==> src/rtl/prog_loader_if.sv <==
// Stream-in / memory-write-out bundle for the program loader.
// Handshake: a byte moves from source to loader on a rising clk edge where
// in_valid && in_ready are both high; in_data must be stable while in_valid
// is high. The memory write ports have no ready: imem_we/dmem_we are
// single-cycle strobes and the memories must take the write that cycle.
interface prog_loader_if #(
  parameter int INST_ADDR_W = 8,
  parameter int DATA_ADDR_W = 8
) ();
  logic [7:0]             in_data;
  logic                   in_valid;
  logic                   in_ready;
  logic                   imem_we;
  logic [INST_ADDR_W-1:0] imem_addr;
  logic [31:0]            imem_wdata;
  logic                   dmem_we;
  logic [DATA_ADDR_W-1:0] dmem_addr;
  logic [63:0]            dmem_wdata;

  // Loader side: consumes the byte stream, drives the memory write ports.
  modport master (
    input  in_data, in_valid,
    output in_ready,
    output imem_we, imem_addr, imem_wdata,
    output dmem_we, dmem_addr, dmem_wdata
  );

  // Environment side: byte source plus the memories' write ports.
  modport slave (
    output in_data, in_valid,
    input  in_ready,
    input  imem_we, imem_addr, imem_wdata,
    input  dmem_we, dmem_addr, dmem_wdata
  );
endinterface

==> src/rtl/prog_loader.sv <==
// Byte-stream program loader: parses command frames, writes assembled
// little-endian words into instruction/data memory, and gates CPU reset
// (GO releases the core, HALT puts it back into reset).
module prog_loader #(
  parameter int INST_ADDR_W = 8,
  parameter int DATA_ADDR_W = 8
) (
  input  logic          clk,
  input  logic          rst_n,
  prog_loader_if.master bus,
  output logic          cpu_rst_n,
  output logic          busy,
  output logic          err,
  output logic [2:0]    o_dbg_state
);

  typedef enum logic [2:0] {
    S_IDLE    = 3'd0,
    S_CNT_LO  = 3'd1,
    S_CNT_HI  = 3'd2,
    S_ADR_LO  = 3'd3,
    S_ADR_HI  = 3'd4,
    S_PAYLOAD = 3'd5,
    S_RUN     = 3'd6
  } state_t;

  localparam logic [7:0] CMD_INST = 8'h01;
  localparam logic [7:0] CMD_DATA = 8'h02;
  localparam logic [7:0] CMD_GO   = 8'hFF;
  localparam logic [7:0] CMD_HALT = 8'h00;

  state_t                 r_state;
  state_t                 w_state_next;

  logic                   r_in_ready;
  logic                   r_tgt_data;   // 1: current frame targets data memory
  logic [15:0]            r_count;      // words still to be written
  logic [7:0]             r_adr_lo;
  logic [2:0]             r_lane;       // byte lane within the word being assembled
  logic [63:0]            r_asm;

  logic                   r_imem_we;
  logic [INST_ADDR_W-1:0] r_imem_addr;
  logic [31:0]            r_imem_wdata;
  logic                   r_dmem_we;
  logic [DATA_ADDR_W-1:0] r_dmem_addr;
  logic [63:0]            r_dmem_wdata;
  logic                   r_cpu_rst_n;
  logic                   r_busy;
  logic                   r_err;

  logic                   w_accept;
  logic                   w_frame_start;
  logic                   w_go;
  logic                   w_halt;
  logic                   w_bad;
  logic                   w_last_byte;
  logic [63:0]            w_asm_next;

  assign w_accept = bus.in_valid && r_in_ready;

  // State register.
  always_ff @(posedge clk) begin
    if (!rst_n) begin
      r_state <= S_IDLE;
    end else begin
      r_state <= w_state_next;
    end
  end

  // Next-state decode plus one-cycle event flags for the datapath.
  always_comb begin
    w_state_next  = r_state;
    w_frame_start = 1'b0;
    w_go          = 1'b0;
    w_halt        = 1'b0;
    w_bad         = 1'b0;
    w_last_byte   = 1'b0;
    if (w_accept) begin
      case (r_state)
        S_IDLE: begin
          if (bus.in_data == CMD_INST || bus.in_data == CMD_DATA) begin
            w_state_next  = S_CNT_LO;
            w_frame_start = 1'b1;
          end else if (bus.in_data == CMD_GO) begin
            w_state_next = S_RUN;
            w_go         = 1'b1;
          end else begin
            w_bad = 1'b1;
          end
        end
        S_CNT_LO: w_state_next = S_CNT_HI;
        S_CNT_HI: w_state_next = S_ADR_LO;
        S_ADR_LO: w_state_next = S_ADR_HI;
        S_ADR_HI: begin
          // A zero-length frame carries no payload at all.
          w_state_next = (r_count == 16'd0) ? S_IDLE : S_PAYLOAD;
        end
        S_PAYLOAD: begin
          w_last_byte = r_tgt_data ? (r_lane == 3'd7) : (r_lane[1:0] == 2'd3);
          // Leave on the final byte so the next command byte can be taken
          // during the final strobe cycle.
          if (w_last_byte && r_count == 16'd1) begin
            w_state_next = S_IDLE;
          end
        end
        S_RUN: begin
          if (bus.in_data == CMD_HALT) begin
            w_state_next = S_IDLE;
            w_halt       = 1'b1;
          end else begin
            w_bad = 1'b1;
          end
        end
        default: w_state_next = S_IDLE;
      endcase
    end
  end

  // Assembly register with the incoming byte dropped into its lane.
  always_comb begin
    w_asm_next = r_asm;
    w_asm_next[{r_lane, 3'b000} +: 8] = bus.in_data;
  end

  // Datapath: header capture, word assembly, write strobes, reset gating.
  always_ff @(posedge clk) begin
    if (!rst_n) begin
      r_in_ready   <= 1'b0;
      r_tgt_data   <= 1'b0;
      r_count      <= 16'd0;
      r_adr_lo     <= 8'd0;
      r_lane       <= 3'd0;
      r_asm        <= 64'd0;
      r_imem_we    <= 1'b0;
      r_imem_addr  <= '0;
      r_imem_wdata <= 32'd0;
      r_dmem_we    <= 1'b0;
      r_dmem_addr  <= '0;
      r_dmem_wdata <= 64'd0;
      r_cpu_rst_n  <= 1'b0;
      r_busy       <= 1'b0;
      r_err        <= 1'b0;
    end else begin
      r_in_ready <= 1'b1;
      r_imem_we  <= 1'b0;
      r_dmem_we  <= 1'b0;

      // Address and remaining count advance once the strobe has been seen.
      if (r_imem_we) begin
        r_imem_addr <= r_imem_addr + 1'b1;
      end
      if (r_dmem_we) begin
        r_dmem_addr <= r_dmem_addr + 1'b1;
      end
      if (r_imem_we || r_dmem_we) begin
        r_count <= r_count - 16'd1;
      end

      if (w_accept) begin
        case (r_state)
          S_IDLE: begin
            if (w_frame_start) begin
              r_tgt_data <= (bus.in_data == CMD_DATA);
            end
          end
          S_CNT_LO: r_count <= {8'h00, bus.in_data};
          S_CNT_HI: r_count[15:8] <= bus.in_data;
          S_ADR_LO: r_adr_lo <= bus.in_data;
          S_ADR_HI: begin
            if (r_tgt_data) begin
              r_dmem_addr <= DATA_ADDR_W'({bus.in_data, r_adr_lo});
            end else begin
              r_imem_addr <= INST_ADDR_W'({bus.in_data, r_adr_lo});
            end
            r_lane <= 3'd0;
            r_asm  <= 64'd0;
          end
          S_PAYLOAD: begin
            r_asm <= w_asm_next;
            if (w_last_byte) begin
              r_lane <= 3'd0;
              if (r_tgt_data) begin
                r_dmem_we    <= 1'b1;
                r_dmem_wdata <= w_asm_next;
              end else begin
                r_imem_we    <= 1'b1;
                r_imem_wdata <= w_asm_next[31:0];
              end
            end else begin
              r_lane <= r_lane + 3'd1;
            end
          end
          default: ;
        endcase
      end

      if (w_go) begin
        r_cpu_rst_n <= 1'b1;
      end else if (w_halt) begin
        r_cpu_rst_n <= 1'b0;
      end
      if (w_bad) begin
        r_err <= 1'b1;
      end
      r_busy <= (w_state_next != S_IDLE) && (w_state_next != S_RUN);
    end
  end

  assign bus.in_ready   = r_in_ready;
  assign bus.imem_we    = r_imem_we;
  assign bus.imem_addr  = r_imem_addr;
  assign bus.imem_wdata = r_imem_wdata;
  assign bus.dmem_we    = r_dmem_we;
  assign bus.dmem_addr  = r_dmem_addr;
  assign bus.dmem_wdata = r_dmem_wdata;
  assign cpu_rst_n      = r_cpu_rst_n;
  assign busy           = r_busy;
  assign err            = r_err;
  assign o_dbg_state    = r_state;

endmodule

==> src/flat_wrapper.sv <==
// flat-port wrapper written by rule: the top's interface ports become plain ports
module prog_loader_flat 
#(
  parameter int INST_ADDR_W = 8,
  parameter int DATA_ADDR_W = 8
)
  (clk, rst_n, cpu_rst_n, busy, err, o_dbg_state, bus_in_data, bus_in_valid, bus_in_ready, bus_imem_we, bus_imem_addr, bus_imem_wdata, bus_dmem_we, bus_dmem_addr, bus_dmem_wdata);
  prog_loader_if #(.INST_ADDR_W(INST_ADDR_W), .DATA_ADDR_W(DATA_ADDR_W)) bus_i ();
  input  logic clk;
  input  logic rst_n;
  output logic cpu_rst_n;
  output logic busy;
  output logic err;
  output logic [2:0] o_dbg_state;
  input wire logic [$bits(bus_i.in_data)-1:0] bus_in_data;
  input wire logic [$bits(bus_i.in_valid)-1:0] bus_in_valid;
  output wire logic [$bits(bus_i.in_ready)-1:0] bus_in_ready;
  output wire logic [$bits(bus_i.imem_we)-1:0] bus_imem_we;
  output wire logic [$bits(bus_i.imem_addr)-1:0] bus_imem_addr;
  output wire logic [$bits(bus_i.imem_wdata)-1:0] bus_imem_wdata;
  output wire logic [$bits(bus_i.dmem_we)-1:0] bus_dmem_we;
  output wire logic [$bits(bus_i.dmem_addr)-1:0] bus_dmem_addr;
  output wire logic [$bits(bus_i.dmem_wdata)-1:0] bus_dmem_wdata;
  assign bus_i.in_data = bus_in_data;
  assign bus_i.in_valid = bus_in_valid;
  assign bus_in_ready = bus_i.in_ready;
  assign bus_imem_we = bus_i.imem_we;
  assign bus_imem_addr = bus_i.imem_addr;
  assign bus_imem_wdata = bus_i.imem_wdata;
  assign bus_dmem_we = bus_i.dmem_we;
  assign bus_dmem_addr = bus_i.dmem_addr;
  assign bus_dmem_wdata = bus_i.dmem_wdata;
  prog_loader #(.INST_ADDR_W(INST_ADDR_W), .DATA_ADDR_W(DATA_ADDR_W)) u_core (.clk(clk), .rst_n(rst_n), .bus(bus_i), .cpu_rst_n(cpu_rst_n), .busy(busy), .err(err), .o_dbg_state(o_dbg_state));
endmodule
==> config.mk <==
export PLATFORM = asap7
export DESIGN_NAME = prog_loader_flat
export DESIGN_NICKNAME = d
export VERILOG_FILES = /design/src/rtl/prog_loader_if.sv /design/src/rtl/prog_loader.sv /design/src/flat_wrapper.sv
export SDC_FILE = /design/constraint.sdc
export NUM_CORES = 1
export LEC_CHECK = 0
export BUFFER_PORTS_ARGS = -buffer_cell BUFx2_ASAP7_75t_R
export CAP_MARGIN = 20
export CORE_MARGIN = 0.75
export CORE_UTILIZATION = 45
export CORNER = WC
export CTS_CLUSTER_DIAMETER = 15
export CTS_CLUSTER_SIZE = 28
export DETAILED_ROUTE_END_ITERATION = 8
export PLACE_DENSITY_LB_ADDON = 0.3
export SLEW_MARGIN = 30
export SYNTH_ARGS = -nofsm -noshare
export SYNTH_HDL_FRONTEND = slang
export SYNTH_SLANG_ARGS = --single-unit
==> constraint.sdc <==
# times in ps, capacitances in fF
create_clock -name clk -period 520 [get_ports clk]
set_input_delay 52 -clock clk [delete_from_list [all_inputs] [get_ports clk]]
set_output_delay 52 -clock clk [all_outputs]
set_load 2 [all_outputs]
==> flow_summary.yaml, run 1 <==
sta:
  setup_repair_after_global_routing_missed_its_margin: "false"
  max_slew_margin_pct: 34.5
  slew_of_the_pin_with_the_lowest_slew_margin_ps: 209
  finalSetupTns_ps: 0
  timing_max_transition_violations_final: 0
  finClkSkew_ps: 10.1
  achievable-frequency_mhz: 2050
  crit_share_post_route_pct: 93.7
  final-setup-viol-count: 0
  timing_hold_violations_final: 0
  final_period_minus_worst_setup_slack_ps: 487
min_path:
  worst_hold_path.num_cells: 4
  worstHoldPathType: "in -> reg"
  hold_start: "bus_in_data[4]"
  timing.hold.worst_endpoint: "u_core.cpu_rst_n$_SDFFE_PN0P_"
power:
  p_comb_share_pct: 6.0
  power_switching_share_pct: 23.7
  clock_share_of_power_pct: 29.2
  switchingPower_mw: 0.135
  peakVddDrop_uv: 1660
  pwr_density_cell_nw_per_um2: 3600
  seq_power_share_pct: 64.8
  p_leak_nw: 2400
  internal_portion_of_total_power_mw: 0.431
  total_power_mw: 0.569
yosys:
  post_synthesis_async_set_or_reset_flop_share_pct: 0
  synthesis.area_um2: 155
  synth_top_area_share_pct: 38.5
  post-synth-top-count-cell: "DFFHQNx1_ASAP7_75t_R"
  yosys-top-cells-area: "DFFHQNx1_ASAP7_75t_R, OA211x2_ASAP7_75t_R, NAND2x1_ASAP7_75t_R"
  synth.top_cells.by_count: "DFFHQNx1_ASAP7_75t_R, INVx1_ASAP7_75t_R, BUFx2_ASAP7_75t_R"
  ys.warnings.count: 1
  post_synth_inst_count: 1282
  synth_cell_type_count: 35
  post_synth.cell_area_avg_um2: 0.121
  postSynthRegisterBits: 205
  post-synth-top-area-cell: "DFFHQNx1_ASAP7_75t_R"
  synth_flop_cell: "DFFHQNx1_ASAP7_75t_R"
  syn-num-nets: 1293
  ys_seq_area_share_pct: 38.5
critical_path:
  cp.arrival_ps: 592
  timing.critical_path.fanout_max: 10
  cp-start-kind: "register"
  reg2reg_depth: 7
  worstReg2RegEnd: "u_core.bus.dmem_wdata[59]$_SDFFE_PN0P_"
  ff2ff_setup_slack_ps: 33
  critPathKind: "reg -> reg"
  critPathRequiredTime_ps: 625
  regToRegStartpoint: "u_core.bus.in_ready$_DFF_P_"
  worst_setup_path_end_kind: "register"
route:
  drt_pre_antenna_iters: 4
  m4WireLength_um: 238
  routed_wire_length_um: 2980
  route.layer.m2.wl_um: 1280
  vias_per_cell: 7.27
  detailedRoute.firstIterationViolations: 301
  routedWlPerCell_um: 2.12
  drtAntennaViolNets: 0
  routed-wl-m3_um: 1390
  detail_route.drc_violations: 0
  route.vias.total: 10200
clock_tree:
  htreeDepth: 1
  ctsLongestPathBuffers: 3
  clock-sinks: 205
  tritoncts: "done"
  worst_skew_pair.late_latency_ps: 127
  cts_inserted_buffers: 11
  clk_transition_reported_paths_ps: 43
  cts.repair.resized: 0
  clk_root_buffer_cell: "BUFx4_ASAP7_75t_R"
cells_and_area:
  multi_input_comb_area_um2: 69.5
  area.sequential_um2: 59.8
  final_layout_size_suffix_gt1_share_pct: 37.7
  synthesis_to_finish_area_growth_pct: 1.64
  layout.nets: 1278
  final.fill_count: 1703
  n_antenna_cell: 0
  layout.cells.non_filler: 1402
  util_after_layout_pct: 46.4
status:
  status: "completed"
global_routing:
  groute.usage.overall_pct: 8.68
  first_global_vias: 9043
  grt_first_pass_wirelength_um: 4650
  grt-ovfl-total: 0
  grt_start_max_net_pins: 91
die:
  floorplan.initialDensity_pct: 45.6
  pin_count: 132
  placeableCoreArea_um2: 340
  die_y_um: 20.1
  die-area_um2: 403
  placement_rows: 68
  die_width_um: 20.1
placed_design:
  gp_congestion: 0.558
  dp_cells: 1381
  buffers_on_ports: 131
  place_hpwl_um: 2020
flow_run:
  drv.max_cap_violation_count: 0
## per-stage QoR
step / instance area (µm²) / hold slack [ps] / setup WS [ps]
CTS: 157 / 0.273 / 38.5
global placement: 155 / 99.1 / 50.5
floorplan: 155 / 36.0 / 57.4
global route: 158 / 9.54 / 20.8
detailed placement: 155 / 98.2 / 41.7
finish: 158 / 16.8 / 32.9
## cells by family after synthesis
group / Yosys count / synth area share, %
buffers and inverters: 393 / 16.7
AND/OR/NAND/NOR: 356 / 20.5
AO/OA/AOI/OAI: 309 / 22.3
flip-flops: 205 / 38.5
XOR/XNOR: 19 / 1.97
## how the worst max path moves through the flow
stage	from	end	slack, ps
floorplan	u_core.o_dbg_state[2]$_SDFF_PN0_	u_core.bus.dmem_wdata[56]$_SDFFE_PN0P_	57
global placement	u_core.bus.in_ready$_DFF_P_	u_core.bus.dmem_wdata[61]$_SDFFE_PN0P_	51
detailed placement	u_core.bus.in_ready$_DFF_P_	u_core.bus.dmem_wdata[58]$_SDFFE_PN0P_	42
CTS	u_core.bus.in_ready$_DFF_P_	u_core.bus.dmem_wdata[58]$_SDFFE_PN0P_	38
global route	u_core.bus.in_ready$_DFF_P_	u_core.bus.dmem_wdata[58]$_SDFFE_PN0P_	21
finish	u_core.bus.in_ready$_DFF_P_	u_core.bus.dmem_wdata[59]$_SDFFE_PN0P_	33
## layout make-up
| cell class | instances | share of cell area, % |
|---|---|---|
| Clock inverter | 1 | 0.277 |
| Inverter | 185 | 5.19 |
| Clock buffer | 11 | 1.08 |
| Sequential cell | 205 | 37.9 |
| Tap cell | 136 | 2.51 |
| Multi-Input combinational cell | 684 | 44.1 |
| Timing Repair Buffer | 180 | 8.97 |
## flip-flops by register name, summed over array words and instances, names as in the netlist
| name | count |
|---|---|
| u_core.bus.dmem_addr | 8 |
| u_core.cpu_rst_n | 1 |
| u_core.r_count | 16 |
| u_core.bus.dmem_we | 1 |
| u_core.r_tgt_data | 1 |
| u_core.o_dbg_state | 3 |
| u_core.bus.in_ready | 1 |
| u_core.busy | 1 |
| u_core.r_adr_lo | 8 |
| u_core.bus.dmem_wdata | 64 |
| u_core.err | 1 |
| u_core.r_lane | 3 |
| u_core.r_asm | 56 |
| u_core.bus.imem_wdata | 32 |
| u_core.bus.imem_we | 1 |
| u_core.bus.imem_addr | 8 |
## metal layers
| metal | part of all wire, % | vias up | GRT usage [%] |
|---|---|---|---|
| M7 | 0 | - | 0 |
| M6 | 0 | 0 | 0 |
| M5 | 2.4 | 0 | 1.66 |
| M4 | 8.0 | 89 | 1.73 |
| M3 | 47 | 526 | 17.0 |
| M2 | 43 | 5551 | 21.9 |
| M1 | - | 4033 | - |
## worst max-delay path, stage by stage (launching register included)
cell	delay, ps
DFFHQNx1_ASAP7_75t_R	102
INVx2_ASAP7_75t_R	33
AND4x2_ASAP7_75t_R	59
NAND2x1_ASAP7_75t_R	21
BUFx2_ASAP7_75t_R	46
OR4x1_ASAP7_75t_R	118
INVx3_ASAP7_75t_R	40
OA211x2_ASAP7_75t_R	47
## cell usage in the layout, fill, tap and decap left out, types with 8 or more instances in the layout
master and count:
OA21x2_ASAP7_75t_R 53, AND3x1_ASAP7_75t_R 28, DFFHQNx1_ASAP7_75t_R 205, OR4x1_ASAP7_75t_R 9, AND4x1_ASAP7_75t_R 11, INVx1_ASAP7_75t_R 182
OR5x1_ASAP7_75t_R 10, AO21x1_ASAP7_75t_R 66, OA211x2_ASAP7_75t_R 116, XNOR2x2_ASAP7_75t_R 18, BUFx2_ASAP7_75t_R 162, NOR2x1_ASAP7_75t_R 48
NAND2x1_ASAP7_75t_R 139, BUFx8_ASAP7_75t_R 8, AND2x2_ASAP7_75t_R 85, OR3x1_ASAP7_75t_R 17, AO22x1_ASAP7_75t_R 58
## repair_timing
item / 4_1_cts / 5_1_grt
hold buffers: 3 / 1
endpoints found under the hold margin: 3 / 1
setup buffers: 0 / 0
## power by group through the flow
stage	combinational [mW]	sequential, mW	clock (mW)
6_report	0.0343	0.368	0.166
5_1_grt	0.0359	0.368	0.179
4_1_cts	0.0335	0.368	0.169
3_5_place_dp	0.0331	0.385	0
3_3_place_gp	0.0332	0.385	0
2_1_floorplan	0.0270	0.384	0
Note: power is estimated with default switching activity, not from simulation.
==> inputs of run 2 (changes only) <==
--- a/config.mk
+++ b/config.mk
@@ -8,7 +8,7 @@
 export BUFFER_PORTS_ARGS = -buffer_cell BUFx2_ASAP7_75t_R
 export CAP_MARGIN = 20
 export CORE_MARGIN = 0.75
-export CORE_UTILIZATION = 45
+export CORE_UTILIZATION = 25
 export CORNER = WC
 export CTS_CLUSTER_DIAMETER = 15
 export CTS_CLUSTER_SIZE = 28
==> flow_summary.yaml, run 2 (synthesized netlist as in run 1, its figures left out) <==
clock_tree:
  cts_hold_repair.buffers: 0
  clk_root_buffer_cell: "BUFx8_ASAP7_75t_R"
  cts_inserted_buffers: 11
  htreeDepth: 1
  clk_transition_reported_paths_ps: 30
  worst_skew_pair.late_latency_ps: 112
  clock-sinks: 205
  tritoncts: "done"
  ctsLongestPathBuffers: 3
sta:
  slew_of_the_pin_with_the_lowest_slew_margin_ps: 176
  final_period_minus_worst_setup_slack_ps: 506
  crit_share_post_route_pct: 97.3
  achievable-frequency_mhz: 1980
  finalSetupTns_ps: 0
  finClkSkew_ps: 11.2
  max_slew_margin_pct: 45.0
  timing_max_transition_violations_final: 0
  setup_repair_after_global_routing_missed_its_margin: "false"
  final-setup-viol-count: 0
  timing_hold_violations_final: 0
  hold_slack_ps: 13.9
power:
  power_switching_share_pct: 23.2
  peakVddDrop_uv: 1800
  p_leak_nw: 2420
  pwr_density_cell_nw_per_um2: 4000
  internal_portion_of_total_power_mw: 0.488
  switchingPower_mw: 0.148
  p_comb_share_pct: 5.3
  total_power_mw: 0.638
  clock_share_of_power_pct: 36.6
  seq_power_share_pct: 58.1
die:
  die_width_um: 26.4
  die-area_um2: 698
  pin_count: 132
  placement_rows: 92
  placeableCoreArea_um2: 618
  die_y_um: 26.4
  floorplan.initialDensity_pct: 25.1
critical_path:
  critPathRequiredTime_ps: 611
  cp.arrival_ps: 597
  critPathKind: "reg -> reg"
  timing.critical_path.fanout_max: 40
  cp-start-kind: "register"
  worst_setup_path_end_kind: "register"
min_path:
  worstHoldPathType: "in -> reg"
route:
  drtAntennaViolNets: 0
  drt_pre_antenna_iters: 4
  detailedRoute.firstIterationViolations: 219
  detail_route.drc_violations: 0
  routed_wire_length_um: 3490
  route.vias.total: 10100
  routedWlPerCell_um: 2.41
  vias_per_cell: 7.00
placed_design:
  buffers_on_ports: 131
  place_area_um2: 156
  dp_cells: 1430
  gp_congestion: 0.529
  place_hpwl_um: 2350
cells_and_area:
  layout.nets: 1274
  layout.cells.non_filler: 1447
  n_antenna_cell: 0
  multi_input_comb_area_um2: 69.5
  synthesis_to_finish_area_growth_pct: 2.95
  layout_commonest_cell: "DFFHQNx1_ASAP7_75t_R"
  largest_reg_flops: 64
  final.fill_count: 2748
  final_cell_area_um2: 160
  area.sequential_um2: 59.8
  layout_common_cells: "DFFHQNx1_ASAP7_75t_R, INVx1_ASAP7_75t_R, BUFx2_ASAP7_75t_R"
  final_layout_size_suffix_gt1_share_pct: 37.5
global_routing:
  groute.usage.overall_pct: 5.88
  first_global_vias: 9268
  grt_first_pass_wirelength_um: 5240
  grt-ovfl-total: 0
  grt_start_max_net_pins: 83
flow_run:
  drv.max_cap_violation_count: 0
status:
  status: "completed"
run 2: changes by cell type in the layout (fill, tap and decap cells not counted), sizes merged:
| cell | change |
|---|---|
| INV | +1 |
| BUF | -3 |
| CKINVDC | -1 |
run 2: power by group through the flow:
stage | sequential [mW] | clock (mW) | combinational [mW]
2_1_floorplan | 0.384 | 0 | 0.0270
3_3_place_gp | 0.385 | 0 | 0.0342
3_5_place_dp | 0.385 | 0 | 0.0342
4_1_cts | 0.371 | 0.239 | 0.0343
5_1_grt | 0.371 | 0.249 | 0.0360
6_report | 0.371 | 0.233 | 0.0338
run 2: final cells by class:
| cell class | instances | share of cell area (%) |
|---|---|---|
| clock buffers | 12 | 2.06 |
| well taps | 184 | 3.36 |
| repair buffers | 176 | 8.39 |
| flip-flops and latches | 205 | 37.4 |
| clock inverters | 1 | 0.137 |
| inverters | 185 | 5.12 |
| multi-input cells | 684 | 43.5 |
run 2: worst paths after layout:
path                                               start                                      to  slack, ps  cells past startpoint
hold reg to reg   u_core.bus.dmem_wdata[63]$_SDFFE_PN0P_  u_core.bus.dmem_wdata[63]$_SDFFE_PN0P_        100                      2
setup reg to reg             u_core.bus.in_ready$_DFF_P_  u_core.bus.dmem_wdata[51]$_SDFFE_PN0P_         14                      7
hold / removal                            bus_in_data[6]           u_core.r_asm[54]$_SDFFE_PN0P_         14                      3
setup / recovery             u_core.bus.in_ready$_DFF_P_  u_core.bus.dmem_wdata[51]$_SDFFE_PN0P_         14                      7
run 2: per-layer routing:
layer | wire length (µm) | track usage [%] | vias up
M5 | 89 | 1.28 | 0
M2 | 1580 | 14.5 | 5627
M1 | - | - | 4025
M3 | 1640 | 11.7 | 384
M4 | 191 | 1.12 | 90
M7 | 0 | 0 | -
M6 | 0 | 0 | 0
run 2: repair_timing:
action	CTS	global route
endpoints found under the setup margin	0	3
setup buffers	0	0
resized for setup	0	1
run 2: stage by stage:
stage | setup slack, ps | utilization, %
2_1_floorplan | 57.4 | -
3_3_place_gp | 31.0 | 25.2
3_5_place_dp | 27.4 | 25.2
4_1_cts | 20.6 | 25.8
5_1_grt | 5.34 | 25.8
6_report | 14.1 | 25.8
run 2: worst max-delay path, cell delays in order (launching register included):
cell and delay (ps):
DFFHQNx1_ASAP7_75t_R 98, INVx2_ASAP7_75t_R 32, AND4x2_ASAP7_75t_R 60, NAND2x1_ASAP7_75t_R 44, OR4x1_ASAP7_75t_R 81, BUFx5_ASAP7_75t_R 66
NAND2x1_ASAP7_75t_R 32, OA211x2_ASAP7_75t_R 44
==> inputs of run 3 (changes only) <==
--- a/config.mk
+++ b/config.mk
@@ -8,7 +8,7 @@
 export BUFFER_PORTS_ARGS = -buffer_cell BUFx2_ASAP7_75t_R
 export CAP_MARGIN = 20
 export CORE_MARGIN = 0.75
-export CORE_UTILIZATION = 25
+export CORE_UTILIZATION = 55
 export CORNER = WC
 export CTS_CLUSTER_DIAMETER = 15
 export CTS_CLUSTER_SIZE = 28
==> flow_summary.yaml, run 3 (synthesized netlist as in run 1, its figures left out) <==
status:
  status: "completed"
placed_design:
  place_hpwl_um: 1880
  buffers_on_ports: 131
  gp_congestion: 0.549
  dpl_worst_slack_ps: 37.8
sta:
  timing_max_transition_violations_final: 0
  crit_share_post_route_pct: 96.4
  timing_hold_violations_final: 0
  finClkSkew_ps: 10.1
  finalSetupTns_ps: 0
  final_period_minus_worst_setup_slack_ps: 501
  final-setup-viol-count: 0
  setup_repair_after_global_routing_missed_its_margin: "false"
  worst_setup_slack_after_layout_ps: 18.6
  max_slew_margin_pct: 52.4
  hold_slack_ps: 15.0
  achievable-frequency_mhz: 1990
  slew_of_the_pin_with_the_lowest_slew_margin_ps: 152
power:
  peakVddDrop_uv: 1750
  total_power_mw: 0.566
  pwr_density_cell_nw_per_um2: 3610
  p_leak_nw: 2390
clock_tree:
  clock-sinks: 205
  ctsLongestPathBuffers: 3
  worst_skew_pair.late_latency_ps: 127
  tritoncts: "done"
  clk_transition_reported_paths_ps: 43
  cts_setup_buffers: 0
  htreeDepth: 1
  cts_hold_repair.buffers: 6
  clk_root_buffer_cell: "BUFx4_ASAP7_75t_R"
  cts.repair.resized: 0
  cts_inserted_buffers: 11
route:
  drtAntennaViolNets: 0
  drt_pre_antenna_iters: 4
  routed-wl-m3_um: 1400
  detail_route.drc_violations: 0
  routedWlPerCell_um: 2.02
  routed_wire_length_um: 2810
  m4WireLength_um: 244
  detailedRoute.firstIterationViolations: 311
  route.layer.m2.wl_um: 1090
  route.vias.total: 10100
  vias_per_cell: 7.25
critical_path:
  worst_setup_path_end_kind: "register"
  cp_cell_sequence: "INVx2 > AND4x2 > NAND2x1 > OR4x1 > BUFx3 > NAND2x1 > OA211x2"
  path_common_cell: "NAND2x1_ASAP7_75t_R"
  cp.arrival_ps: 604
  timing.critical_path.fanout_max: 28
  cp-start-kind: "register"
  critPathRequiredTime_ps: 622
  critPathMaxStageDelay_ps: 103
  slowest_cell_on_crit_path: "DFFHQNx1_ASAP7_75t_R"
  critPathKind: "reg -> reg"
min_path:
  worstHoldPathType: "in -> reg"
die:
  die_width_um: 18.3
  die_y_um: 18.3
  die-area_um2: 335
  floorplan.initialDensity_pct: 56.3
  pin_count: 132
  placement_rows: 61
  placeableCoreArea_um2: 276
cells_and_area:
  final_layout_size_suffix_gt1_share_pct: 37.7
  layout.nets: 1278
  largest_reg_flops: 64
  layout_common_cells: "DFFHQNx1_ASAP7_75t_R, INVx1_ASAP7_75t_R, BUFx2_ASAP7_75t_R"
  n_antenna_cell: 0
  layout_commonest_cell: "DFFHQNx1_ASAP7_75t_R"
  synthesis_to_finish_area_growth_pct: 1.20
  util_after_layout_pct: 57.0
flow_run:
  drv.max_cap_violation_count: 0
global_routing:
  grt-ovfl-total: 0
  grt_first_pass_wirelength_um: 4450
  first_global_vias: 9181
  grt_start_max_net_pins: 67
  groute.usage.overall_pct: 9.87
-- run 3: cell types whose count changed in the layout (fill, tap and decap cells not counted), moves of 3 or more --
cell | previous run | this run
BUFx4_ASAP7_75t_R | 0 | 3
BUFx8_ASAP7_75t_R | 3 | 8
BUFx3_ASAP7_75t_R | 10 | 6
BUFx2_ASAP7_75t_R | 159 | 163
BUFx16f_ASAP7_75t_R | 8 | 0
-- run 3: per-stage QoR --
| step | instance area [µm²] | cells |
|---|---|---|
| detailed placement | 154 | 1363 |
| global placement | 154 | 1363 |
| CTS | 156 | 1381 |
| floorplan | 155 | 1282 |
| global route | 157 | 1388 |
| finish | 157 | 1388 |
-- run 3: final timing paths --
| check | startpoint | to | slack (ps) | cells past startpoint |
|---|---|---|---|---|
| worst max register to register | u_core.bus.in_ready$_DFF_P_ | u_core.bus.dmem_wdata[41]$_SDFFE_PN0P_ | 19 | 7 |
| worst max-delay path | u_core.bus.in_ready$_DFF_P_ | u_core.bus.dmem_wdata[41]$_SDFFE_PN0P_ | 19 | 7 |
| worst min register to register | u_core.bus.dmem_wdata[63]$_SDFFE_PN0P_ | u_core.bus.dmem_wdata[63]$_SDFFE_PN0P_ | 99 | 2 |
| worst min-delay path | bus_in_data[3] | u_core.cpu_rst_n$_SDFFE_PN0P_ | 15 | 4 |
-- run 3: worst max-delay path: cells and delay by family (launching register included) --
kind | cells | cell delay [ps]
flops | 1 | 103
compound gates | 1 | 43
simple gates | 4 | 214
buf+inv | 2 | 110
-- run 3: final cells by class --
| class | count | area [µm²] |
|---|---|---|
| clock buffers | 11 | 1.71 |
| well taps | 122 | 3.56 |
| inverters | 185 | 8.18 |
| fillers | 1487 | 119 |
| repair buffers | 180 | 13.9 |
| multi-input cells | 684 | 69.5 |
| clock inverters | 1 | 0.437 |
| flip-flops and latches | 205 | 59.8 |
-- run 3: layer usage --
metal / part of all wire, % / vias up / track usage, %
M7: 0 / - / 0
M6: 0 / 0 / 0
M5: 2.6 / 0 / 1.88
M4: 8.7 / 107 / 2.31
M3: 50 / 522 / 20.7
M2: 39 / 5396 / 23.0
M1: - / 4033 / -
-- run 3: power by group --
group | switching (mW) | internal, mW
combinational | 0.0199 | 0.0114
clock | 0.112 | 0.0529
sequential | 0.00137 | 0.367
total | 0.133 | 0.431
